Note: the PDK is modified. The flow below ran on ASAP7 with modified .lib files, in which the cells' delays, pin capacitances and power were randomly rescaled. The results are therefore not those of the original ASAP7. The other PDK files (.lef, .gds, wire RC) are unchanged.

**src/rtl/fix_pkg.sv**
```systemverilog
// fix_pkg: shared constants, widths and FSM state type for the FIX serializer.
// Optional feature macro used by the slice: FIX_SER_CHECKSUM_EN.
package fix_pkg;

  localparam logic [7:0] FIX_DELIM  = 8'h7C;
  localparam logic [7:0] FIX_EQ     = 8'h3D;
  localparam logic [7:0] ASCII_ZERO = 8'h30;

  localparam int TAG_W = 32;
  localparam int VAL_W = 256;

  typedef enum logic [3:0] {
    ST_IDLE       = 4'd0,
    ST_LEAD       = 4'd1,
    ST_TAG        = 4'd2,
    ST_EQ         = 4'd3,
    ST_VALUE      = 4'd4,
    ST_DELIM      = 4'd5,
    ST_WAIT_FIELD = 4'd6,
    ST_CK_TAG     = 4'd7,
    ST_CK_DIG     = 4'd8,
    ST_CK_DELIM   = 4'd9
  } fix_state_e;

endpackage

```
**src/rtl/fix_serializer_bin2dec.sv**
```systemverilog
// fix_bin2dec: combinational 8-bit binary to three ASCII decimal digits.
// Ports: bin (0..255) in; hundreds, tens, ones as ASCII characters out.
module fix_bin2dec
  import fix_pkg::*;
(
  input  logic [7:0] bin,
  output logic [7:0] hundreds,
  output logic [7:0] tens,
  output logic [7:0] ones
);

  logic [7:0] h;
  logic [7:0] t;
  logic [7:0] o;

  always_comb begin
    h = bin / 8'd100;
    t = (bin % 8'd100) / 8'd10;
    o = bin % 8'd10;
  end

  assign hundreds = ASCII_ZERO + h;
  assign tens     = ASCII_ZERO + t;
  assign ones     = ASCII_ZERO + o;

endmodule

```
**src/rtl/fix_serializer.sv**
```systemverilog
// fix_serializer: turns tag/value fields into a '|'-delimited FIX byte stream.
// Ports: field_* valid/ready input side; data_o/valid_o/ready_i byte output
// with start_of_header_o / end_of_message_o framing. Macro
// FIX_SER_CHECKSUM_EN appends a "10=NNN|" modulo-256 checksum trailer.
module fix_serializer
  import fix_pkg::*;
#(
  parameter int         VAL_BYTES = VAL_W / 8,
  parameter logic [7:0] DELIM     = FIX_DELIM
) (
  input  logic                   clk,
  input  logic                   rst,
  input  logic                   field_valid_i,
  output logic                   field_ready_o,
  input  logic [TAG_W-1:0]       field_tag_i,
  input  logic [1:0]             field_tag_len_i,
  input  logic [8*VAL_BYTES-1:0] field_value_i,
  input  logic [4:0]             field_value_len_i,
  input  logic                   field_last_i,
  output logic [7:0]             data_o,
  output logic                   valid_o,
  input  logic                   ready_i,
  output logic                   start_of_header_o,
  output logic                   end_of_message_o
);

  fix_state_e state;
  fix_state_e state_nx;

  logic [4:0]             idx;
  logic [4:0]             idx_nx;
  logic [TAG_W-1:0]       tag_r;
  logic [1:0]             tag_len_r;
  logic [8*VAL_BYTES-1:0] val_r;
  logic [4:0]             val_len_r;
  logic                   last_r;

  logic       fld_xfer;
  logic       out_xfer;
  logic       tag_done;
  logic       val_done;
  logic       ck_done;
  logic [7:0] cur_byte;

  logic [7:0] tag_bytes [4];
  logic [7:0] val_bytes [32];

  assign field_ready_o = (state == ST_IDLE) ||
                         (state == ST_WAIT_FIELD);
  assign valid_o  = !field_ready_o;
  assign fld_xfer = field_valid_i && field_ready_o;
  assign out_xfer = valid_o && ready_i;

  assign tag_done = (idx == {3'b000, tag_len_r});
  assign val_done = (idx == val_len_r);
  assign ck_done  = (idx == 5'd2);

  // Byte 0 of the tag/value lives in the most significant byte.
  for (genvar g = 0; g < 4; g++) begin : g_tb
    assign tag_bytes[g] = tag_r[8*(3-g) +: 8];
  end

  for (genvar g = 0; g < 32; g++) begin : g_vb
    if (g < VAL_BYTES) begin : g_in
      assign val_bytes[g] = val_r[8*(VAL_BYTES-1-g) +: 8];
    end else begin : g_out
      assign val_bytes[g] = 8'h00;
    end
  end

`ifdef FIX_SER_CHECKSUM_EN
  logic [7:0] cksum;
  logic       sum_en;
  logic [7:0] dig_h;
  logic [7:0] dig_t;
  logic [7:0] dig_o;
  logic [7:0] ck_tag_byte;
  logic [7:0] ck_dig_byte;

  fix_bin2dec u_bin2dec (
    .bin      (cksum),
    .hundreds (dig_h),
    .tens     (dig_t),
    .ones     (dig_o)
  );

  // Only body bytes count: the leading delimiter and trailer are excluded.
  assign sum_en = (state == ST_TAG)   || (state == ST_EQ) ||
                  (state == ST_VALUE) || (state == ST_DELIM);

  always_comb begin
    ck_tag_byte = FIX_EQ;
    ck_dig_byte = dig_o;
    unique case (1'b1)
      idx == 5'd0: begin
        ck_tag_byte = 8'h31;
        ck_dig_byte = dig_h;
      end
      idx == 5'd1: begin
        ck_tag_byte = 8'h30;
        ck_dig_byte = dig_t;
      end
      default: ;
    endcase
  end

  always_ff @(posedge clk or posedge rst) begin
    if (rst) begin
      cksum <= 8'h00;
    end else if (fld_xfer && state == ST_IDLE) begin
      cksum <= 8'h00;
    end else if (out_xfer && sum_en) begin
      cksum <= cksum + cur_byte;
    end
  end
`endif

  always_comb begin
    cur_byte = 8'h00;
    case (state)
      ST_LEAD:     cur_byte = DELIM;
      ST_TAG:      cur_byte = tag_bytes[idx[1:0]];
      ST_EQ:       cur_byte = FIX_EQ;
      ST_VALUE:    cur_byte = val_bytes[idx];
      ST_DELIM:    cur_byte = DELIM;
`ifdef FIX_SER_CHECKSUM_EN
      ST_CK_TAG:   cur_byte = ck_tag_byte;
      ST_CK_DIG:   cur_byte = ck_dig_byte;
      ST_CK_DELIM: cur_byte = DELIM;
`endif
      default:     cur_byte = 8'h00;
    endcase
  end

  assign data_o            = cur_byte;
  assign start_of_header_o = (state == ST_LEAD);
`ifdef FIX_SER_CHECKSUM_EN
  assign end_of_message_o  = (state == ST_CK_DELIM);
`else
  assign end_of_message_o  = (state == ST_DELIM) && last_r;
`endif

  always_comb begin
    state_nx = state;
    idx_nx   = idx;
    case (state)
      ST_IDLE: begin
        if (fld_xfer) state_nx = ST_LEAD;
      end
      ST_WAIT_FIELD: begin
        if (fld_xfer) state_nx = ST_TAG;
      end
      ST_LEAD: begin
        if (out_xfer) state_nx = ST_TAG;
      end
      ST_TAG: begin
        if (out_xfer) begin
          if (tag_done) state_nx = ST_EQ;
          else          idx_nx   = idx + 5'd1;
        end
      end
      ST_EQ: begin
        if (out_xfer) state_nx = ST_VALUE;
      end
      ST_VALUE: begin
        if (out_xfer) begin
          if (val_done) state_nx = ST_DELIM;
          else          idx_nx   = idx + 5'd1;
        end
      end
      ST_DELIM: begin
        if (out_xfer) begin
          if (!last_r) begin
            state_nx = ST_WAIT_FIELD;
          end else begin
`ifdef FIX_SER_CHECKSUM_EN
            state_nx = ST_CK_TAG;
`else
            state_nx = ST_IDLE;
`endif
          end
        end
      end
`ifdef FIX_SER_CHECKSUM_EN
      ST_CK_TAG: begin
        if (out_xfer) begin
          if (ck_done) state_nx = ST_CK_DIG;
          else         idx_nx   = idx + 5'd1;
        end
      end
      ST_CK_DIG: begin
        if (out_xfer) begin
          if (ck_done) state_nx = ST_CK_DELIM;
          else         idx_nx   = idx + 5'd1;
        end
      end
      ST_CK_DELIM: begin
        if (out_xfer) state_nx = ST_IDLE;
      end
`endif
      default: state_nx = ST_IDLE;
    endcase
    // One shared index: every state starts counting from zero.
    if (state_nx != state) idx_nx = 5'd0;
  end

  always_ff @(posedge clk or posedge rst) begin
    if (rst) begin
      state     <= ST_IDLE;
      idx       <= 5'd0;
      tag_r     <= '0;
      tag_len_r <= 2'd0;
      val_r     <= '0;
      val_len_r <= 5'd0;
      last_r    <= 1'b0;
    end else begin
      state <= state_nx;
      idx   <= idx_nx;
      if (fld_xfer) begin
        tag_r     <= field_tag_i;
        tag_len_r <= field_tag_len_i;
        val_r     <= field_value_i;
        val_len_r <= field_value_len_i;
        last_r    <= field_last_i;
      end
    end
  end

endmodule

```
**config.mk**
```make
export PLATFORM = asap7
export DESIGN_NAME = fix_serializer
export DESIGN_NICKNAME = d
export VERILOG_FILES = /design/src/rtl/fix_pkg.sv /design/src/rtl/fix_serializer_bin2dec.sv /design/src/rtl/fix_serializer.sv
export SDC_FILE = /design/constraint.sdc
export NUM_CORES = 1
export LEC_CHECK = 0
export BUFFER_PORTS_ARGS = -buffer_cell BUFx2_ASAP7_75t_R
export CORE_ASPECT_RATIO = 1.25
export CORE_UTILIZATION = 52
export CORNER = TC
export DETAILED_ROUTE_END_ITERATION = 8
export HOLD_SLACK_MARGIN = 6.0
export PLACE_DENSITY = 0.78
export SYNTH_ARGS = -nofsm -noshare
export SYNTH_HDL_FRONTEND = slang
export SYNTH_SLANG_ARGS = --single-unit
export TC_NLDM_LIB_FILES = /design/modified/asap7sc7p5t_AO_RVT_TT_nldm_211120.lib /design/modified/asap7sc7p5t_INVBUF_RVT_TT_nldm_220122.lib /design/modified/asap7sc7p5t_OA_RVT_TT_nldm_211120.lib /design/modified/asap7sc7p5t_SIMPLE_RVT_TT_nldm_211120.lib /design/modified/asap7sc7p5t_SEQ_RVT_TT_nldm_220123.lib
```
**constraint.sdc**
```tcl
# times in ps, capacitances in fF
create_clock -name clk -period 445 [get_ports clk]
set_input_delay 44.5 -clock clk [delete_from_list [all_inputs] [get_ports clk]]
set_output_delay 44.5 -clock clk [all_outputs]
set_load 5 [all_outputs]
```
**asap7_excerpts/config.mk**
```make
# From asap7/config.mk (excerpt)
# The design's config.mk overrides what is set with ?=.
export DONT_USE_CELLS          = *x1p*_ASAP7* *xp*_ASAP7*
export DONT_USE_CELLS          += SDF* ICG*
export PLACE_DENSITY ?= 0.60
export MIN_ROUTING_LAYER       ?= M2
export MIN_CLK_ROUTING_LAYER   ?= M4
export MAX_ROUTING_LAYER       ?= M7
```
**asap7_excerpts/tech.lef**
```lef
# From asap7/lef/asap7_tech_1x_201209.lef (excerpt)
LAYER M2
  TYPE ROUTING ;
  DIRECTION HORIZONTAL ;
  WIDTH 0.018 ;
  PITCH 0.045 0.036 ;
END M2
LAYER M3
  TYPE ROUTING ;
  DIRECTION VERTICAL ;
  PITCH 0.036 ;
  WIDTH 0.018 ;
END M3
LAYER M4
  TYPE ROUTING ;
  DIRECTION HORIZONTAL ;
  PITCH 0.048 ;
  WIDTH 0.024 ;
END M4
LAYER M5
  TYPE ROUTING ;
  DIRECTION VERTICAL ;
  PITCH 0.048 ;
  WIDTH 0.024 ;
END M5
LAYER M6
  TYPE ROUTING ;
  DIRECTION HORIZONTAL ;
  PITCH 0.064 ;
  WIDTH 0.032 ;
END M6
LAYER M7
  TYPE ROUTING ;
  DIRECTION VERTICAL ;
  PITCH 0.064 ;
  WIDTH 0.032 ;
  TYPE ROUTING ;
  DIRECTION VERTICAL ;
END M7
# From asap7/lef/asap7sc7p5t_28_R_1x_220121a.lef (excerpt)
SITE asap7sc7p5t
  CLASS CORE ;
  SIZE 0.054 BY 0.270 ;
END asap7sc7p5t
```
**asap7_excerpts/setRC.tcl**
```tcl
# From asap7/setRC.tcl (excerpt)
# Resistance in kohm and capacitance in fF, per um of wire. Final timing uses extracted values instead.
set_layer_rc -layer M2 -resistance 4.62311E-02 -capacitance 1.84542E-01
set_layer_rc -layer M3 -resistance 3.63251E-02 -capacitance 1.53955E-01
set_layer_rc -layer M4 -resistance 2.03083E-02 -capacitance 1.89434E-01
set_layer_rc -layer M5 -resistance 1.93005E-02 -capacitance 1.71593E-01
set_layer_rc -layer M6 -resistance 1.18619E-02 -capacitance 1.76146E-01
set_layer_rc -layer M7 -resistance 1.25311E-02 -capacitance 1.47030E-01
set_wire_rc -signal -resistance 3.23151E-02 -capacitance 1.73323E-01
set_wire_rc -clock -resistance 5.13971E-02 -capacitance 1.44549E-01
```
**asap7_excerpts/modified/cells.lib**
```liberty
/* Modified .lib (not the original ASAP7 values) */
/* Excerpt of the modified library that the flow read. Cells: for some kinds of gate, the type with
   the most instances after synthesis of run 1. It also covers part of the worst setup path after
   synthesis of run 1. Delay tables are given for some arcs of that path, cut to the rows and
   columns near its slews and loads. Where several tables fit an arc's edges, the slowest sets its
   delay; tables that set no delay on this path are left out. Further tables are examples, with
   their first few index points only. Units and nominal conditions, the same in each file, are given
   once. Everything else is left out. */
/* /design/modified/asap7sc7p5t_AO_RVT_TT_nldm_211120.lib (modified) */
library (asap7sc7p5t_AO_RVT_TT_nldm_211120) {
  delay_model : table_lookup;
  capacitive_load_unit (1,ff);
  leakage_power_unit : "1pW";
  time_unit : "1ps";
  voltage_unit : "1V";
  nom_voltage : 0.7;
  lu_table_template (delay_template_7x7_x1) {
    variable_1 : input_net_transition;
    variable_2 : total_output_net_capacitance;
  }
  cell (AO21x1_ASAP7_75t_R) {
    area : 0.08748;
    leakage_power () {
      value : 63.0932;
    }
    pin (Y) {
      direction : output;
      function : "(A1 * A2) + (B)";
      max_capacitance : 46.08;
      timing () {
        related_pin : "A1";
        timing_sense : positive_unate;
        timing_type : combinational;
        cell_rise (delay_template_7x7_x1) {
          index_1 ("5, 10");
          index_2 ("0.72, 1.44");
          values ( \
            "10.4337, 12.4815", \
            "11.127, 13.1738" \
          );
        }
      }
    }
    pin (A1) {
      direction : input;
      capacitance : 0.500422;
      rise_capacitance : 0.500422;
      fall_capacitance : 0.492731;
    }
    pin (A2) {
      direction : input;
      capacitance : 0.513018;
      rise_capacitance : 0.513018;
      fall_capacitance : 0.512649;
    }
    pin (B) {
      direction : input;
      capacitance : 0.513663;
      rise_capacitance : 0.508059;
      fall_capacitance : 0.513663;
    }
  }
}
/* /design/modified/asap7sc7p5t_INVBUF_RVT_TT_nldm_220122.lib (modified) */
library (asap7sc7p5t_INVBUF_RVT_TT_nldm_211120) {
  lu_table_template (delay_template_7x7_x1) {
    variable_1 : input_net_transition;
    variable_2 : total_output_net_capacitance;
  }
  cell (BUFx12f_ASAP7_75t_R) {
    area : 0.26244;
    pin (Y) {
      direction : output;
      function : "A";
      max_capacitance : 368.64;
      timing () {
        related_pin : "A";
        timing_sense : positive_unate;
        timing_type : combinational;
        cell_fall (delay_template_7x7_x1) {
          index_1 ("5, 10");
          index_2 ("5.76, 11.52");
          values ( \
            "14.3027, 16.38", \
            "15.9468, 18.0297" \
          );
        }
      }
    }
    pin (A) {
      direction : input;
      capacitance : 2.48345;
      rise_capacitance : 2.48345;
      fall_capacitance : 2.48189;
    }
  }
  cell (BUFx2_ASAP7_75t_R) {
    area : 0.0729;
    leakage_power () {
      value : 50.4776;
    }
    pin (Y) {
      direction : output;
      function : "A";
      max_capacitance : 92.16;
    }
    pin (A) {
      direction : input;
      capacitance : 0.566336;
      rise_capacitance : 0.566336;
      fall_capacitance : 0.566284;
    }
  }
  cell (BUFx4f_ASAP7_75t_R) {
    area : 0.11664;
    pin (Y) {
      direction : output;
      function : "A";
      max_capacitance : 184.32;
      timing () {
        related_pin : "A";
        timing_sense : positive_unate;
        timing_type : combinational;
        cell_fall (delay_template_7x7_x1) {
          index_1 ("10, 20, 40");
          index_2 ("2.88, 5.76, 11.52");
          values ( \
            "17.044, 19.6232, 24.2173", \
            "20.1881, 22.8279, 27.4107", \
            "25.6504, 28.4092, 33.0787" \
          );
        }
      }
    }
    pin (A) {
      direction : input;
      capacitance : 1.06444;
      rise_capacitance : 1.06444;
      fall_capacitance : 1.06397;
    }
  }
  cell (BUFx6f_ASAP7_75t_R) {
    area : 0.1458;
    pin (Y) {
      direction : output;
      function : "A";
      max_capacitance : 184.32;
      timing () {
        related_pin : "A";
        timing_sense : positive_unate;
        timing_type : combinational;
        cell_fall (delay_template_7x7_x1) {
          index_1 ("20, 40, 80");
          index_2 ("2.88, 5.76");
          values ( \
            "18.7092, 20.6614", \
            "24.0009, 26.05", \
            "31.3091, 33.5397" \
          );
        }
      }
    }
    pin (A) {
      direction : input;
      capacitance : 1.27504;
      rise_capacitance : 1.27379;
      fall_capacitance : 1.27504;
    }
  }
  cell (INVx1_ASAP7_75t_R) {
    area : 0.04374;
    leakage_power () {
      value : 27.6258;
    }
    pin (Y) {
      direction : output;
      function : "!A";
      max_capacitance : 46.08;
      timing () {
        related_pin : "A";
        timing_sense : negative_unate;
        timing_type : combinational;
        cell_rise (delay_template_7x7_x1) {
          index_1 ("5, 10");
          index_2 ("0.72, 1.44");
          values ( \
            "4.3515, 6.19999", \
            "5.4806, 7.31802" \
          );
        }
      }
    }
    pin (A) {
      direction : input;
      capacitance : 0.644725;
      rise_capacitance : 0.644725;
      fall_capacitance : 0.644433;
    }
  }
}
/* /design/modified/asap7sc7p5t_OA_RVT_TT_nldm_211120.lib (modified) */
library (asap7sc7p5t_OA_RVT_TT_nldm_211120) {
  lu_table_template (delay_template_7x7_x1) {
    variable_1 : input_net_transition;
    variable_2 : total_output_net_capacitance;
  }
  power_lut_template (power_template_7x7_x1) {
    variable_1 : input_transition_time;
    variable_2 : total_output_net_capacitance;
  }
  cell (OA211x2_ASAP7_75t_R) {
    area : 0.11664;
    pin (Y) {
      direction : output;
      function : "(A1 * B * C) + (A2 * B * C)";
      max_capacitance : 92.16;
      timing () {
        related_pin : "C";
        timing_sense : positive_unate;
        timing_type : combinational;
        when : "(A1 * A2 * B)";
        cell_fall (delay_template_7x7_x1) {
          index_1 ("5, 10, 20");
          index_2 ("1.44, 2.88, 5.76");
          values ( \
            "34.0453, 37.7758, 43.7144", \
            "35.5561, 39.3083, 45.2332", \
            "38.7357, 42.4839, 48.3812" \
          );
        }
      }
    }
    pin (A1) {
      direction : input;
      capacitance : 0.405116;
      rise_capacitance : 0.400992;
      fall_capacitance : 0.405116;
    }
    pin (A2) {
      direction : input;
      capacitance : 0.429034;
      rise_capacitance : 0.42882;
      fall_capacitance : 0.429034;
    }
    pin (B) {
      direction : input;
      capacitance : 0.326864;
      rise_capacitance : 0.326864;
      fall_capacitance : 0.321666;
    }
    pin (C) {
      direction : input;
      capacitance : 0.335697;
      rise_capacitance : 0.335697;
      fall_capacitance : 0.32856;
    }
  }
  cell (OA21x2_ASAP7_75t_R) {
    area : 0.10206;
    leakage_power () {
      value : 65.7941;
    }
    pin (Y) {
      direction : output;
      function : "(A1 * B) + (A2 * B)";
      max_capacitance : 92.16;
      internal_power () {
        related_pin : "B";
        when : "(!A1 * A2)";
        rise_power (power_template_7x7_x1) {
          index_1 ("5, 10");
          index_2 ("1.44, 2.88, 5.76");
          values ( \
            "0.245434, 0.257294, 0.269328", \
            "0.240201, 0.251704, 0.264045" \
          );
        }
      }
    }
    pin (A1) {
      direction : input;
      capacitance : 0.460388;
      rise_capacitance : 0.45413;
      fall_capacitance : 0.460388;
    }
    pin (A2) {
      direction : input;
      capacitance : 0.48546;
      rise_capacitance : 0.484657;
      fall_capacitance : 0.48546;
    }
    pin (B) {
      direction : input;
      capacitance : 0.475303;
      rise_capacitance : 0.475303;
      fall_capacitance : 0.469042;
    }
  }
}
/* /design/modified/asap7sc7p5t_SIMPLE_RVT_TT_nldm_211120.lib (modified) */
library (asap7sc7p5t_SIMPLE_RVT_TT_nldm_211120) {
  lu_table_template (delay_template_7x7_x1) {
    variable_1 : input_net_transition;
    variable_2 : total_output_net_capacitance;
  }
  power_lut_template (power_template_7x7_x1) {
    variable_1 : input_transition_time;
    variable_2 : total_output_net_capacitance;
  }
  cell (AND2x2_ASAP7_75t_R) {
    area : 0.08748;
    leakage_power () {
      value : 64.408;
    }
    pin (Y) {
      direction : output;
      function : "(A * B)";
      max_capacitance : 92.16;
    }
    pin (A) {
      direction : input;
      capacitance : 0.376994;
      rise_capacitance : 0.376994;
      fall_capacitance : 0.36668;
    }
    pin (B) {
      direction : input;
      capacitance : 0.410531;
      rise_capacitance : 0.410299;
      fall_capacitance : 0.410531;
    }
  }
  cell (AND3x1_ASAP7_75t_R) {
    area : 0.08748;
    pin (Y) {
      direction : output;
      function : "(A * B * C)";
      max_capacitance : 46.08;
      timing () {
        related_pin : "C";
        timing_sense : positive_unate;
        timing_type : combinational;
        cell_fall (delay_template_7x7_x1) {
          index_1 ("5, 10");
          index_2 ("0.72, 1.44");
          values ( \
            "7.76307, 9.14058", \
            "8.7005, 10.0732" \
          );
        }
      }
    }
    pin (A) {
      direction : input;
      capacitance : 0.460009;
      rise_capacitance : 0.4595;
      fall_capacitance : 0.460009;
    }
    pin (B) {
      direction : input;
      capacitance : 0.431352;
      rise_capacitance : 0.431352;
      fall_capacitance : 0.422059;
    }
    pin (C) {
      direction : input;
      capacitance : 0.430786;
      rise_capacitance : 0.430786;
      fall_capacitance : 0.420636;
    }
  }
  cell (NAND2x1_ASAP7_75t_R) {
    area : 0.08748;
    leakage_power () {
      value : 40.1436;
    }
    pin (Y) {
      direction : output;
      function : "(!A) + (!B)";
      max_capacitance : 46.08;
      timing () {
        related_pin : "A";
        timing_sense : negative_unate;
        timing_type : combinational;
        cell_rise (delay_template_7x7_x1) {
          index_1 ("5, 10, 20");
          index_2 ("0.72, 1.44, 2.88");
          values ( \
            "9.13185, 11.7403, 16.8281", \
            "10.6414, 13.3355, 18.4063", \
            "13.8606, 16.504, 21.6375" \
          );
        }
      }
      internal_power () {
        related_pin : "B";
        rise_power (power_template_7x7_x1) {
          index_1 ("5, 10");
          index_2 ("0.72, 1.44, 2.88");
          values ( \
            "0.323805, 0.336685, 0.347118", \
            "0.311066, 0.321158, 0.332831" \
          );
        }
      }
    }
    pin (A) {
      direction : input;
      capacitance : 0.861459;
      rise_capacitance : 0.861459;
      fall_capacitance : 0.829955;
    }
    pin (B) {
      direction : input;
      capacitance : 0.861588;
      rise_capacitance : 0.860293;
      fall_capacitance : 0.861588;
    }
  }
  cell (NOR2x1_ASAP7_75t_R) {
    area : 0.08748;
    leakage_power () {
      value : 60.7265;
    }
    pin (Y) {
      direction : output;
      function : "(!A * !B)";
      max_capacitance : 46.08;
      timing () {
        related_pin : "A";
        timing_sense : negative_unate;
        timing_type : combinational;
        cell_rise (delay_template_7x7_x1) {
          index_1 ("5, 10");
          index_2 ("0.72, 1.44");
          values ( \
            "7.40693, 9.64603", \
            "8.60691, 10.8637" \
          );
        }
      }
    }
    pin (A) {
      direction : input;
      capacitance : 0.851156;
      rise_capacitance : 0.819182;
      fall_capacitance : 0.851156;
    }
    pin (B) {
      direction : input;
      capacitance : 0.864603;
      rise_capacitance : 0.864603;
      fall_capacitance : 0.862503;
    }
  }
  cell (OR3x1_ASAP7_75t_R) {
    area : 0.08748;
    leakage_power () {
      value : 49.3933;
    }
    pin (Y) {
      direction : output;
      function : "(A) + (B) + (C)";
      max_capacitance : 46.08;
    }
    pin (A) {
      direction : input;
      capacitance : 0.425886;
      rise_capacitance : 0.425886;
      fall_capacitance : 0.424377;
    }
    pin (B) {
      direction : input;
      capacitance : 0.398205;
      rise_capacitance : 0.390055;
      fall_capacitance : 0.398205;
    }
    pin (C) {
      direction : input;
      capacitance : 0.398411;
      rise_capacitance : 0.389501;
      fall_capacitance : 0.398411;
    }
  }
  cell (OR5x1_ASAP7_75t_R) {
    area : 0.11664;
    pin (Y) {
      direction : output;
      function : "(A) + (B) + (C) + (D) + (E)";
      max_capacitance : 46.08;
      timing () {
        related_pin : "C";
        timing_sense : positive_unate;
        timing_type : combinational;
        cell_fall (delay_template_7x7_x1) {
          index_1 ("5, 10");
          index_2 ("0.72, 1.44");
          values ( \
            "37.4403, 41.3903", \
            "38.3946, 42.3293" \
          );
        }
      }
    }
    pin (A) {
      direction : input;
      capacitance : 0.371996;
      rise_capacitance : 0.371996;
      fall_capacitance : 0.371014;
    }
    pin (B) {
      direction : input;
      capacitance : 0.33816;
      rise_capacitance : 0.329872;
      fall_capacitance : 0.33816;
    }
    pin (C) {
      direction : input;
      capacitance : 0.336964;
      rise_capacitance : 0.328439;
      fall_capacitance : 0.336964;
    }
    pin (D) {
      direction : input;
      capacitance : 0.337418;
      rise_capacitance : 0.32907;
      fall_capacitance : 0.337418;
    }
    pin (E) {
      direction : input;
      capacitance : 0.36428;
      rise_capacitance : 0.355326;
      fall_capacitance : 0.36428;
    }
  }
  cell (TIEHIx1_ASAP7_75t_R) {
    area : 0.04374;
    leakage_power () {
      value : 0.63132;
    }
    pin (H) {
      direction : output;
      function : "1";
    }
  }
  cell (XNOR2x2_ASAP7_75t_R) {
    area : 0.16038;
    leakage_power () {
      value : 151.384;
    }
    pin (Y) {
      direction : output;
      function : "(A * B) + (!A * !B)";
      max_capacitance : 92.16;
      timing () {
        related_pin : "A";
        timing_sense : positive_unate;
        timing_type : combinational;
        when : "B";
        cell_rise (delay_template_7x7_x1) {
          index_1 ("5, 10");
          index_2 ("1.44, 2.88");
          values ( \
            "16.3112, 19.0639", \
            "17.1712, 19.9236" \
          );
        }
      }
    }
    pin (A) {
      direction : input;
      capacitance : 0.924022;
      rise_capacitance : 0.919973;
      fall_capacitance : 0.924022;
    }
    pin (B) {
      direction : input;
      capacitance : 0.893331;
      rise_capacitance : 0.893331;
      fall_capacitance : 0.793982;
    }
  }
}
/* /design/modified/asap7sc7p5t_SEQ_RVT_TT_nldm_220123.lib (modified) */
library (asap7sc7p5t_SEQ_RVT_TT_nldm_220123) {
  lu_table_template (delay_template_7x7) {
    variable_1 : input_net_transition;
    variable_2 : total_output_net_capacitance;
  }
  power_lut_template (passive_power_template_7x1) {
    variable_1 : input_transition_time;
  }
  cell (DFFASRHQNx1_ASAP7_75t_R) {
    area : 0.37908;
    leakage_power () {
      value : 103.88;
    }
    pin (QN) {
      direction : output;
      function : "IQN";
      max_capacitance : 46.08;
      timing () {
        related_pin : "CLK";
        timing_sense : non_unate;
        timing_type : rising_edge;
        cell_fall (delay_template_7x7) {
          index_1 ("5, 10");
          index_2 ("0.72, 1.44");
          values ( \
            "40.8067, 45.3437", \
            "42.1417, 46.6892" \
          );
        }
      }
    }
    pin (CLK) {
      direction : input;
      capacitance : 0.374948;
      rise_capacitance : 0.374948;
      fall_capacitance : 0.373488;
      internal_power () {
        when : "(!D * !RESETN * !SETN * !QN)";
        rise_power (passive_power_template_7x1) {
          index_1 ("5, 10");
          values ( \
            "0.336438, 0.332776" \
          );
        }
      }
    }
    pin (D) {
      direction : input;
      capacitance : 0.45496;
      rise_capacitance : 0.45496;
      fall_capacitance : 0.452592;
    }
    pin (RESETN) {
      direction : input;
      capacitance : 0.59923;
      rise_capacitance : 0.59923;
      fall_capacitance : 0.597232;
    }
    pin (SETN) {
      direction : input;
      capacitance : 0.874355;
      rise_capacitance : 0.872564;
      fall_capacitance : 0.874355;
    }
    ff (IQN,IQNN) {
      clear : "!SETN";
      clocked_on : "CLK";
      next_state : "!D";
      preset : "!RESETN";
    }
  }
}
```
(results with the modified .lib)
# ---- Word-level counts from Yosys, hierarchy flattened
# Cells that the tools add are included.
# Widths: inputs -> output; s select.
dict set report totals {
  regBits 305
  output_inout_bits 12
  wordCells 58
}
dict set report classes {
  n_addsub 1
  n_lt_le_gt_ge 2
  n_eq_ne 13
  n_mux 24
  bitwise 2
  n_reduce_logical 9
}
# cell n
set ops {}
lappend ops {{$bmux 8 s5} 1}
lappend ops {{$mux 4} 9}
lappend ops {{$mux 8} 4}
lappend ops {{$pmux 8 s4} 1}
lappend ops {{$pmux 4 s7} 1}
lappend ops {{$mux 5} 5}
lappend ops {{$bmux 8 s2} 1}
lappend ops {{$eq 4x3->1 const B} 3}
lappend ops {{$ne 3x3->1 const B} 4}
lappend ops {{$pmux 5 s2} 1}
lappend ops {{$eq 4x2->1 const B} 2}
lappend ops {{$ge 6x6->1 const B} 1}
lappend ops {{$not 5->6} 1}
lappend ops {{$add 5x1->5 const B} 1}
lappend ops {{$eq 5x2->1} 1}
lappend ops {{$eq 5x5->1} 1}
lappend ops {{$reduce_and 5->1} 1}
lappend ops {{$eq 4x1->1 const B} 1}
lappend ops {{$logic_not 4->1} 1}
lappend ops {{$ne 4x4->1} 1}
lappend ops {{$ge 3x3->1 const B} 1}
lappend ops {{$logic_and 1x1->1} 3}
lappend ops {{$mux 3} 1}
lappend ops {{$not 2->3} 1}
lappend ops {{other kinds (4)} 4}

# ---- Depth between registers and ports, before layout
# Gate-level depths: netlist of run 1.
dict set report logic_depth {
  word_depth 9
  depth_mapped 11
}

# ---- Least setup slack after synthesis of run 1
# Ideal clock, no wire load.
dict set report synth_path {
  path_type {reg-to-output}
  from {register idx[0]}
  to {output data_o[7]}
  t_arrival_ps 251.7
  required_ps 400.5
  slack_ps 148.8
  path_stages_with_launch 10
  n_path_buf 4
  path_cell_list {DFFASRHQNx1 BUFx6f BUFx12f BUFx4f OA211x2 OR3x1 AND3x1 OR5x1 OA211x2 BUFx3}
}
dict set report synth_between {
  elab_chain_cells 5
}
# item line_no
set synth_lines {}
lappend synth_lines {{from (decl)} fix_serializer.sv:30} ;# logic [4:0] idx;
lappend synth_lines {{from (signal assigned)} fix_serializer.sv:218} ;# idx <= idx_nx;
lappend synth_lines {{$not 5->6 (not written as such) or $not 2->3 (tied branches)} {fix_serializer.sv:124, fix_serializer.sv:122}}
lappend synth_lines {{$bmux 8 s5 or $bmux 8 s2 (tied branches)} {fix_serializer.sv:124, fix_serializer.sv:122}}
lappend synth_lines {{$mux 8 (on tied branches) (2 in a row)} {fix_serializer.sv:124, fix_serializer.sv:122}}
lappend synth_lines {{$pmux 8 s4 *} fix_serializer.sv:120} ;# case (state)
lappend synth_lines {{to (decl)} fix_serializer.sv:20} ;# output logic [7:0] data_o,
# Mark *: on every way between the ends. The rest lies on a longest branch, timed or not. The select of a mux whose other input is x is not followed.

# ---- Final worst setup path of run 1
dict set report layout_path {
  from {register idx[1]}
  to {output data_o[2]}
}
# Same word-level chain as after synthesis.

# ---- The excerpt's cells in the synthesized netlist of run 1
# cell_type n area_um2
set synth_cells_by_type {}
lappend synth_cells_by_type {OA21x2 317 32.353}
lappend synth_cells_by_type {DFFASRHQNx1 304 115.240}
lappend synth_cells_by_type {NAND2x1 298 26.069}
lappend synth_cells_by_type {AO21x1 147 12.860}
lappend synth_cells_by_type {OA211x2 119 13.880}
lappend synth_cells_by_type {INVx1 119 5.205}
lappend synth_cells_by_type {BUFx2 118 8.602}
lappend synth_cells_by_type {AND2x2 36 3.149}
lappend synth_cells_by_type {OR3x1 23 2.012}
lappend synth_cells_by_type {AND3x1 20 1.750}
lappend synth_cells_by_type {XNOR2x2 11 1.764}
lappend synth_cells_by_type {OR5x1 8 0.933}
lappend synth_cells_by_type {BUFx4f 5 0.583}
lappend synth_cells_by_type {NOR2x1 5 0.437}
lappend synth_cells_by_type {BUFx12f 2 0.525}
lappend synth_cells_by_type {BUFx6f 2 0.292}
lappend synth_cells_by_type {TIEHIx1 1 0.044}
lappend synth_cells_by_type {{other types (12)} 78 9.069}
lappend synth_cells_by_type {{all cells} 1613 234.767}

# ---- Cell delays on the worst setup path before layout of run 1
# Ideal clock, no wire load.
dict set report synth_path_start {
  path_type {reg-to-output}
  launch_clk_at_ps 0.0
}
# cell_type pins edge_in_out input_transition_ps load_fF cell_delay_ps
set synth_path_arcs {}
lappend synth_path_arcs {DFFASRHQNx1 CLK->QN rise->fall 0.0 1.28 43.0}
lappend synth_path_arcs {BUFx6f A->Y fall->fall 20.5 5.55 20.6}
lappend synth_path_arcs {BUFx12f A->Y fall->fall 9.8 10.76 17.7}
lappend synth_path_arcs {BUFx4f A->Y fall->fall 10.3 6.19 20.1}
lappend synth_path_arcs {OA211x2 A1->Y fall->fall 13.2 0.40 28.3}
lappend synth_path_arcs {OR3x1 C->Y fall->fall 11.1 0.42 24.2}
lappend synth_path_arcs {AND3x1 C->Y fall->fall 8.7 0.34 7.7}
lappend synth_path_arcs {OR5x1 C->Y fall->fall 3.0 0.33 34.9}
lappend synth_path_arcs {OA211x2 C->Y fall->fall 11.5 0.67 34.0}
lappend synth_path_arcs {BUFx3 A->Y fall->fall 11.9 5.00 21.1}
dict set report synth_capture {
  t_arrival_ps 251.7
  required_ps 400.5
  slack_ps 148.8
}

(results with the modified .lib)
==> results of run 1 <==
==> synth_stat cells <==
| master | instances |
|---|---|
| NOR2x1 | 5 |
| BUFx6f | 2 |
| OA21x2 | 317 |
| AOI22x1 | 9 |
| XNOR2x2 | 11 |
| TIEHIx1 | 1 |
| OR3x1 | 23 |
| OR5x1 | 8 |
| AO211x2 | 1 |
| BUFx4f | 5 |
| AND2x2 | 36 |
| OR4x1 | 7 |
| OR2x2 | 13 |
| OA211x2 | 119 |
| AOI221x1 | 4 |
| AO22x1 | 1 |
| BUFx3 | 15 |
| OAI21x1 | 16 |
| AO32x1 | 2 |
| NAND2x1 | 298 |
| BUFx2 | 118 |
| BUFx12f | 2 |
| AND3x1 | 20 |
| INVx1 | 119 |
| INVx2 | 1 |
| DFFASRHQNx1 | 304 |
| AND5x1 | 2 |
| AO21x1 | 147 |
| AO221x1 | 7 |
==> metrics by stage <==
step,instances,TNS (ps),total power [mW]
2_1_floorplan,1916,0,4.262
3_3_place_gp,2279,0,4.425
3_5_place_dp,2279,0,4.450
4_1_cts,2770,0,5.139
5_1_grt,2882,-1.586,5.335
6_report,2882,0,5.224
==> cells by family after synthesis <==
kind of cell    after synthesis
compound gates              623
buf+inv                     262
xor+xnor                     11
simple gates                412
other cells                   1
flops                       304
==> report_power, final <==
part	switching (mW)	internal [mW]
sequential	0.250	1.79
clock	0.250	0.368
combinational	0.903	1.66
==> per-layer routing <==
| layer | routed length (um) | global-route usage (%) |
|---|---|---|
| M7 | 0 | 0 |
| M4 | 908 | 3.359 |
| M5 | 310 | 4.437 |
| M6 | 0 | 0 |
| M3 | 3598 | 31.60 |
| M2 | 2007 | 31.57 |
==> final timing paths <==
kind | start | end | slack [ps] | depth (start not counted)
worst max-delay path | idx[1] | data_o[2] | 7 | 7
worst min-delay path | field_value_i[248] | val_bytes[248] | 7 | 3
worst max register to register | state[1] | val_bytes[26] | 47 | 6
worst min register to register | val_bytes[136] | val_bytes[136] | 55 | 2
min in group asynchronous | rst | tag_bytes[24] | 17 | 5
max in group asynchronous | rst | val_bytes[65] | 282 | 6
==> layout make-up <==
class	instances	share of cell area, %
clock inverters	1	0.02311
well taps	174	1.608
repair buffers	906	21.37
multi-input cells	1046	32.62
inverters	120	1.687
clock buffers	27	1.959
tie cells	304	4.214
flip-flops and latches	304	36.52
==> flip-flops by register name, indices dropped and copies added, names as in the netlist <==
name,count
val_bytes,256
tag_bytes,32
idx,5
val_len_r,5
state,3
tag_len_r,2
last_r,1
==> tightest hold or removal path, delay by kind of cell <==
kind                   cells  cell delay (ps)
AO/OA/AOI/OAI              1               21
buffers and inverters      2               29
==> timing repair <==
action | CTS | global route
setup endpoints to repair | 0 | 8
setup buffers | 0 | 2
hold buffers | 463 | 110
resized for setup | 0 | 1
hold endpoints to repair | 354 | 70
==> cells in the final DEF (no fill, tap or decap), types with 3 or more instances in the layout <==
cell         synthesis  final
BUFx2              118    888
OA21x2             317    317
DFFASRHQNx1        304    304
TIEHIx1              1    304
NAND2x1            298    298
AO21x1             147    147
OA211x2            119    119
INVx1              119    117
AND2x2              36     36
OR3x1               23     23
AND3x1              20     20
OAI21x1             16     16
BUFx16f              0     14
OR2x2               13     13
BUFx3               15     12
XNOR2x2             11     11
AOI22x1              9      9
OR5x1                8      8
OR4x1                7      7
AO221x1              7      7
BUFx6f               2      6
NOR2x1               5      5
BUFx10               0      5
AOI221x1             4      4
BUFx8                0      3
==> results.yml, run 1 <==
run_status:
  status: "complete, no violations"
synthesis:
  synth.top_cells.by_area: "DFFASRHQNx1 49%, OA21x2 14%, NAND2x1 11%"
  ys_seq_area_share_pct: 49.09
  synth_cell_types: 29
  syn_avg_cell_area_um2: 0.1455
  ys_ff_latch: 304
  syn_inst: 1613
  synth-compound-area-share_pct: 27.56
  yosysTopAreaCell: "DFFASRHQNx1"
  synth.top_cell.area_share_pct: 49.09
  synth.cell_area_um2: 234.8
  yosys_warnings: 1
  synthXorXnorAreaFrac_pct: 0.7515
  yosys.area_share.simple_pct: 15.52
  synthAdderAreaFrac_pct: 0
  synth_comb_area_leader: "compound AO/OA/AOI/OAI gates"
detailed_routing:
  ant_nets: 0
  drt_pass1_iterations: 4
  vias: 20372
  drt_wl_total_mm: 6.824
  drc: 0
  drt-initial-drc-count: 544
  via_per_inst: 7.069
  wl_per_cell_um: 2.368
timing:
  relSlewSlack_pct: 2.803
  finClkSkew_ps: 7.808
  fin_crit_sh_pct: 98.37
  final-setup-viol-count: 0
  hold_violations: 0
  maxSlewViolCount: 0
  whs_ps: 7.139
  fmax_mhz: 2285
  fin_crit_ps: 437.7
  worstMarginPinSlew_ps: 311.0
  fin_ws_ps: 7.267
clock_network:
  clk_latency_ps: 77
  ctsHtreeMaxLevel: 1
  root_buffer: "BUFx8"
  cts_inserted_buffers: 16
  cts_buffer_depth: 3
  clock-sinks: 304
  path_clk_slew_ps: 16
  cts_tree: "done"
place:
  place_ws_ps: 83.53
  placed_cell_area_um2: 267.2
  place.port_buffers: 311
  hpwl_mm: 4.355
  gp_congestion: 0.5789
setup_path:
  crit_buf_inv: 2
  crit_required_ps: 401
  critPathArrivalTime_ps: 393
  path_class: "reg -> out"
  endpoint_kind: "primary output"
  crit_chain: "BUFx3 > OA211x2 > OA21x2 > OR4x1 > OA211x2 > OR3x1 > BUFx2"
  cp-start-kind: "flip-flop"
  critPathTopFamily: "compound AO/OA/AOI/OAI gates"
  cp_common_cell: "OA211x2"
  crit_path_max_incr_delay_ps: 63
  crit_path_max_fanout: 55
  slowest_stage: "OA211x2"
grt:
  grt_overflow: 0
  grt_pass1_vias: 18369
  grt_max_degree: 211
  grt_pass1_wl_mm: 10.04
  track_usage_pct: 14.53
power_and_ir_drop:
  power_density_nw_per_um2: 16560
  ir_worst_vdd_mv: 5.429
  leakagePower_nw: 88.60
finish:
  seq_area_um2: 115.2
  multi_input_area_um2: 102.9
  diodes: 0
  fin_nets: 2998
  drive_above_1_share_pct: 52.95
  area_growth_syn_to_layout_pct: 34.39
  fin_area_um2: 315.5
  nFillCells: 2034
  final_core_util_pct: 70.86
die:
  chipHeight_um: 25.76
  rows: 87
  start_util_pct: 52.73
  io-pin-count: 312
  die_w_um: 21.00
  core_area_um2: 445.2
  dieArea_um2: 541.0
job:
  maxCapViolCount: 0
hold_path:
  min_path_type: "in -> reg"
(Power assumes the default switching activity.)
==> run 2: changes to the inputs <==
--- a/config.mk
+++ b/config.mk
@@ -12,6 +12,7 @@
 export DETAILED_ROUTE_END_ITERATION = 8
 export HOLD_SLACK_MARGIN = 6.0
 export PLACE_DENSITY = 0.78
+export RECOVER_POWER = 50
 export SYNTH_ARGS = -nofsm -noshare
 export SYNTH_HDL_FRONTEND = slang
 export SYNTH_SLANG_ARGS = --single-unit
(results with the modified .lib)
==> run 2 against run 1 <==
Effect of this change: clock power about the same; non-clock buffer count unchanged; combinational power about the same; global-route usage unchanged; critical path type unchanged; routed wire length increased by 0.29%; highest routed layer unchanged; maximum frequency decreased by 0.45%; largest power group unchanged; critical endpoint is now data_o[1]; sequential power about the same; the run now ends with capacitance limit, slew limit unresolved; hold slack improved by 0.14 ps; clock-buffer cell count unchanged.
==> results.yml, run 2 (same netlist as run 1, synthesis figures left out) <==
run_status:
  status: "complete, but fails checks"
  violations: "capacitance limit, slew limit"
detailed_routing:
  drt-initial-drc-count: 674
  vias: 20507
  drt_wl_total_mm: 6.844
  drt_pass1_iterations: 4
  ant_nets: 0
  via_per_inst: 7.116
  wl_per_cell_um: 2.375
  drc: 0
timing:
  whs_ps: 7.275
  finClkSkew_ps: 7.550
  hold_violations: 0
  fin_crit_sh_pct: 98.81
  fmax_mhz: 2274
  worstMarginPinSlew_ps: 504.7
  relSlewSlack_pct: -57.72
  fin_crit_ps: 439.7
  fin_ws_ps: 5.294
  final-setup-viol-count: 0
  maxSlewViolCount: 205
place:
  dp_cells: 2279
  place.port_buffers: 311
  place_ws_ps: 83.53
  placed_cell_area_um2: 267.2
  gp_congestion: 0.5789
  hpwl_mm: 4.355
finish:
  stdcell_count: 2882
  mostFrequentLayoutCells: "892 x BUFx2, 317 x OA21x2, 304 x DFFASRHQNx1, 304 x TIEHIx1, 298 x NAND2x1"
  largest_reg_flops: 256
  area_growth_syn_to_layout_pct: 34.25
  drive_above_1_share_pct: 52.92
  fin_area_um2: 315.2
  diodes: 0
  fin_nets: 2998
  mostFrequentLayoutCell: "BUFx2"
  nFillCells: 2037
setup_path:
  crit_required_ps: 401
  r2r_start: "state[1]"
  crit_path_max_fanout: 97
  critPathArrivalTime_ps: 395
  r2r_end: "val_bytes[26]"
  path_class: "reg -> out"
  reg2reg_depth: 6
  endpoint_kind: "primary output"
  cp-start-kind: "flip-flop"
  r2r_slack_ps: 15
hold_path:
  min_from: "field_value_i[248]"
  holdPathStages: 3
  min_path_type: "in -> reg"
  hold_path_end: "val_bytes[248]"
grt:
  track_usage_pct: 14.53
  grt_pass1_wl_mm: 10.04
  grt_pass1_vias: 18369
  grt_max_degree: 211
  grt_overflow: 0
power_and_ir_drop:
  p_int_mw: 3.828
  pwr-share-seq_pct: 39.1
  swShare_pct: 26.81
  leakagePower_nw: 88.35
  combinationalPowerShare_pct: 49.1
  totalPowerFinal_mw: 5.231
  pwr-share-clk_pct: 11.8
  ir_worst_vdd_mv: 5.442
  p_switching_mw: 1.403
  power_density_nw_per_um2: 16600
clock_network:
  root_buffer: "BUFx8"
  cts_inserted_buffers: 16
  clock-sinks: 304
  ctsHtreeMaxLevel: 1
  cts_buffer_depth: 3
  cts_tree: "done"
  clk_latency_ps: 76
  path_clk_slew_ps: 16
die:
  dieArea_um2: 541.0
  start_util_pct: 52.73
  io-pin-count: 312
  chipHeight_um: 25.76
  die_w_um: 21.00
  core_area_um2: 445.2
  rows: 87
job:
  maxCapViolCount: 1
run 2: power groups by stage:
stage                     clock network [mW]  registers, mW  logic (mW)
after floorplan                            0           2.01        2.25
after global placement                     0           2.06        2.37
after detailed placement                   0           2.06        2.39
after CTS                              0.615           2.04        2.48
after global routing                   0.636           2.06        2.64
final                                  0.617           2.04        2.57
run 2: worst max-delay path by stage:
stage / endpoint / from
finish: data_o[1] / idx[0]
global route: data_o[4] / idx[1]
CTS: data_o[7] / idx[0]
detailed placement: data_o[2] / idx[0]
global placement: data_o[7] / idx[0]
floorplan: data_o[7] / idx[0]
run 2: cell type report:
class / instances / area [um^2] / share of cell area (%)
sequential: 304 / 115.2 / 36.56
multi-input combinational: 1046 / 102.9 / 32.65
timing repair buffer: 906 / 67.13 / 21.30
tie: 304 / 13.30 / 4.219
clock buffer: 27 / 6.182 / 1.961
inverter: 120 / 5.278 / 1.675
tap: 174 / 5.074 / 1.610
clock inverter: 1 / 0.07290 / 0.02313
run 2: per-stage QoR:
stage,setup TNS [ps],util (%)
global placement,0,60.02
finish,0,70.79
floorplan,0,-
detailed placement,0,60.02
global route,-1.639,70.79
CTS,0,69.01
run 2: timing repair:
action	in CTS	in global routing
setup buffers	0	2
resized for setup	0	1
hold buffers	463	110
hold endpoints to repair	354	70
setup endpoints to repair	0	8
run 2: metal layers:
layer	global-route usage, %	routed length (um)	up-vias
M1	-	-	7316
M2	31.57	2023	11097
M3	31.60	3605	1874
M7	0	0	-
M6	0	0	0
M5	4.437	307	0
M4	3.359	908	220
run 2: critical path: stages, from the launching register on:
cell and delay (ps):
DFFASRHQNx1 49, BUFx6f 22, BUFx10 28, OA211x2 48, OR3x1 26, AND3x1 10
OR5x1 37, OA211x2 35, BUFx2 25
==> run 3: changes to the inputs <==
--- a/config.mk
+++ b/config.mk
@@ -13,6 +13,7 @@
 export HOLD_SLACK_MARGIN = 6.0
 export PLACE_DENSITY = 0.78
 export RECOVER_POWER = 50
+export REMOVE_ABC_BUFFERS = 1
 export SYNTH_ARGS = -nofsm -noshare
 export SYNTH_HDL_FRONTEND = slang
 export SYNTH_SLANG_ARGS = --single-unit
(results with the modified .lib)
==> run 3 against run 2 <==
Effect of this change: die area unchanged; clock power grew 1%; the flow finishes with violations (capacitance limit, slew limit, setup timing); first-iteration DRC count down 9.2%; critical path type unchanged; register-to-register slack gained 76 ps; sequential cell count is the same; sequential power about the same; clock-buffer cell count shrank 4.
==> results.yml, run 3 (same netlist as run 1, synthesis figures left out) <==
timing:
  final-setup-viol-count: 1
  worstMarginPinSlew_ps: 554.2
  fin_ws_ps: -1.416
  finClkSkew_ps: 7.654
  relSlewSlack_pct: -73.18
  fin_crit_ps: 446.4
  hold_violations: 0
  fmax_mhz: 2240
  fin_crit_sh_pct: 100.3
  maxSlewViolCount: 105
  fin_tns_setup_ps: -1.416
clock_network:
  cts_buffer_depth: 3
  clk_latency_ps: 75
  root_buffer: "BUFx8"
  path_clk_slew_ps: 16
  clock-sinks: 304
  cts_tree: "done"
  cts_inserted_buffers: 16
  ctsHtreeMaxLevel: 1
grt:
  grt_overflow: 0
  grt_max_degree: 214
  track_usage_pct: 14.12
  grt_pass1_wl_mm: 9.857
  grt_pass1_vias: 18418
die:
  core_area_um2: 445.2
  dieArea_um2: 541.0
  rows: 87
  chipHeight_um: 25.76
  start_util_pct: 52.73
  io-pin-count: 312
  die_w_um: 21.00
detailed_routing:
  wl_per_cell_um: 2.340
  vias: 20617
  ant_nets: 0
  drc: 0
  via_per_inst: 7.100
  drt_wl_total_mm: 6.794
  drt_pass1_iterations: 5
  drt-initial-drc-count: 612
finish:
  mostFrequentLayoutCell: "BUFx2"
  nFillCells: 1926
  final_core_util_pct: 71.80
  stdcell_count: 2904
  fin_nets: 3021
  drive_above_1_share_pct: 53.30
  seq_area_um2: 115.2
  largest_reg_flops: 256
  area_growth_syn_to_layout_pct: 36.17
  multi_input_area_um2: 102.9
  diodes: 0
  mostFrequentLayoutCells: "893 x BUFx2, 317 x OA21x2, 304 x DFFASRHQNx1, 304 x TIEHIx1, 298 x NAND2x1"
  fin_area_um2: 319.7
setup_path:
  critPathArrivalTime_ps: 402
  cp-start-kind: "flip-flop"
  path_class: "reg -> out"
  endpoint_kind: "primary output"
  reg2reg_depth: 5
  crit_required_ps: 401
  crit_path_max_fanout: 11
power_and_ir_drop:
  leakagePower_nw: 91.86
  ir_worst_vdd_mv: 8.819
  power_density_nw_per_um2: 16550
  pwr-share-clk_pct: 11.8
  p_int_mw: 3.875
  p_switching_mw: 1.417
  pwr-share-seq_pct: 38.5
  totalPowerFinal_mw: 5.292
  combinationalPowerShare_pct: 49.7
  swShare_pct: 26.77
place:
  gp_congestion: 0.5889
  hpwl_mm: 3.945
  dp_cells: 2279
  placed_cell_area_um2: 267.2
  place.port_buffers: 311
run_status:
  status: "complete, but fails checks"
  violations: "capacitance limit, slew limit, setup timing"
hold_path:
  holdPathStages: 3
  min_path_type: "in -> reg"
job:
  maxCapViolCount: 1
-- run 3: changes by cell type in the layout (fill, tap and decap cells not counted), sizes merged --
cell     delta
BUF        +19
INV         +2
CKINVDC     +1
-- run 3: metrics by stage --
stage / setup slack (ps) / hold WS, ps
6_report: -1.416 / 8.859
5_1_grt: -10.52 / 5.784
4_1_cts: 5.696 / -9.306
3_5_place_dp: 91.23 / 54.15
3_3_place_gp: 95.98 / 54.36
2_1_floorplan: -1024 / 49.18
-- run 3: final timing paths --
kind | start | to | slack (ps)
setup / recovery | idx[0] | data_o[2] | -1
setup reg to reg | state[1] | tag_bytes[14] | 91
hold / removal | field_value_i[243] | val_bytes[243] | 9
min in group asynchronous | rst | tag_bytes[21] | 115
max in group asynchronous | rst | val_bytes[189] | 48
hold reg to reg | val_bytes[158] | val_bytes[158] | 55
-- run 3: timing repair --
action                                  CTS  global route
endpoints found under the setup margin    0             7
hold buffers                            462           115
setup buffers                             0            11
hold endpoints to repair                352           109
gates resized for setup                   0             7
-- run 3: final cells by class --
cell class	instances	area share (%)
clock buffers	23	1.870
clock inverters	4	0.1824
inverters	120	1.656
multi-input cells	1046	32.19
flip-flops and latches	304	36.05
well taps	174	1.587
tie cells	304	4.159
repair buffers	929	22.31
-- run 3: worst max-delay path, stage by stage (launching register included) --
cell and delay (ps):
DFFASRHQNx1 65, BUFx24 34, BUFx24 33, BUFx2 22
OA211x2 30, OR3x1 24, AO221x1 18, OA211x2 33
OR3x1 28, BUFx3 22
-- run 3: power by group through the flow --
stage	registers [mW]	logic, mW	clock network, mW
4_1_cts	2.03	2.48	0.624
3_3_place_gp	2.04	2.37	0
2_1_floorplan	2.13	2.24	0
3_5_place_dp	2.05	2.39	0
6_report	2.04	2.63	0.626
5_1_grt	2.05	2.71	0.648
-- run 3: layer usage --
layer / part of all wire [%] / GRT usage (%) / vias up / routed length, um
M5: 3.9 / 3.758 / 2 / 264
M4: 13 / 2.828 / 237 / 852
M3: 53 / 30.54 / 1878 / 3589
M6: 0 / 0 / 0 / 0
M7: 0 / 0 / - / 0
M1: - / - / 7361 / -
M2: 31 / 31.80 / 11139 / 2087
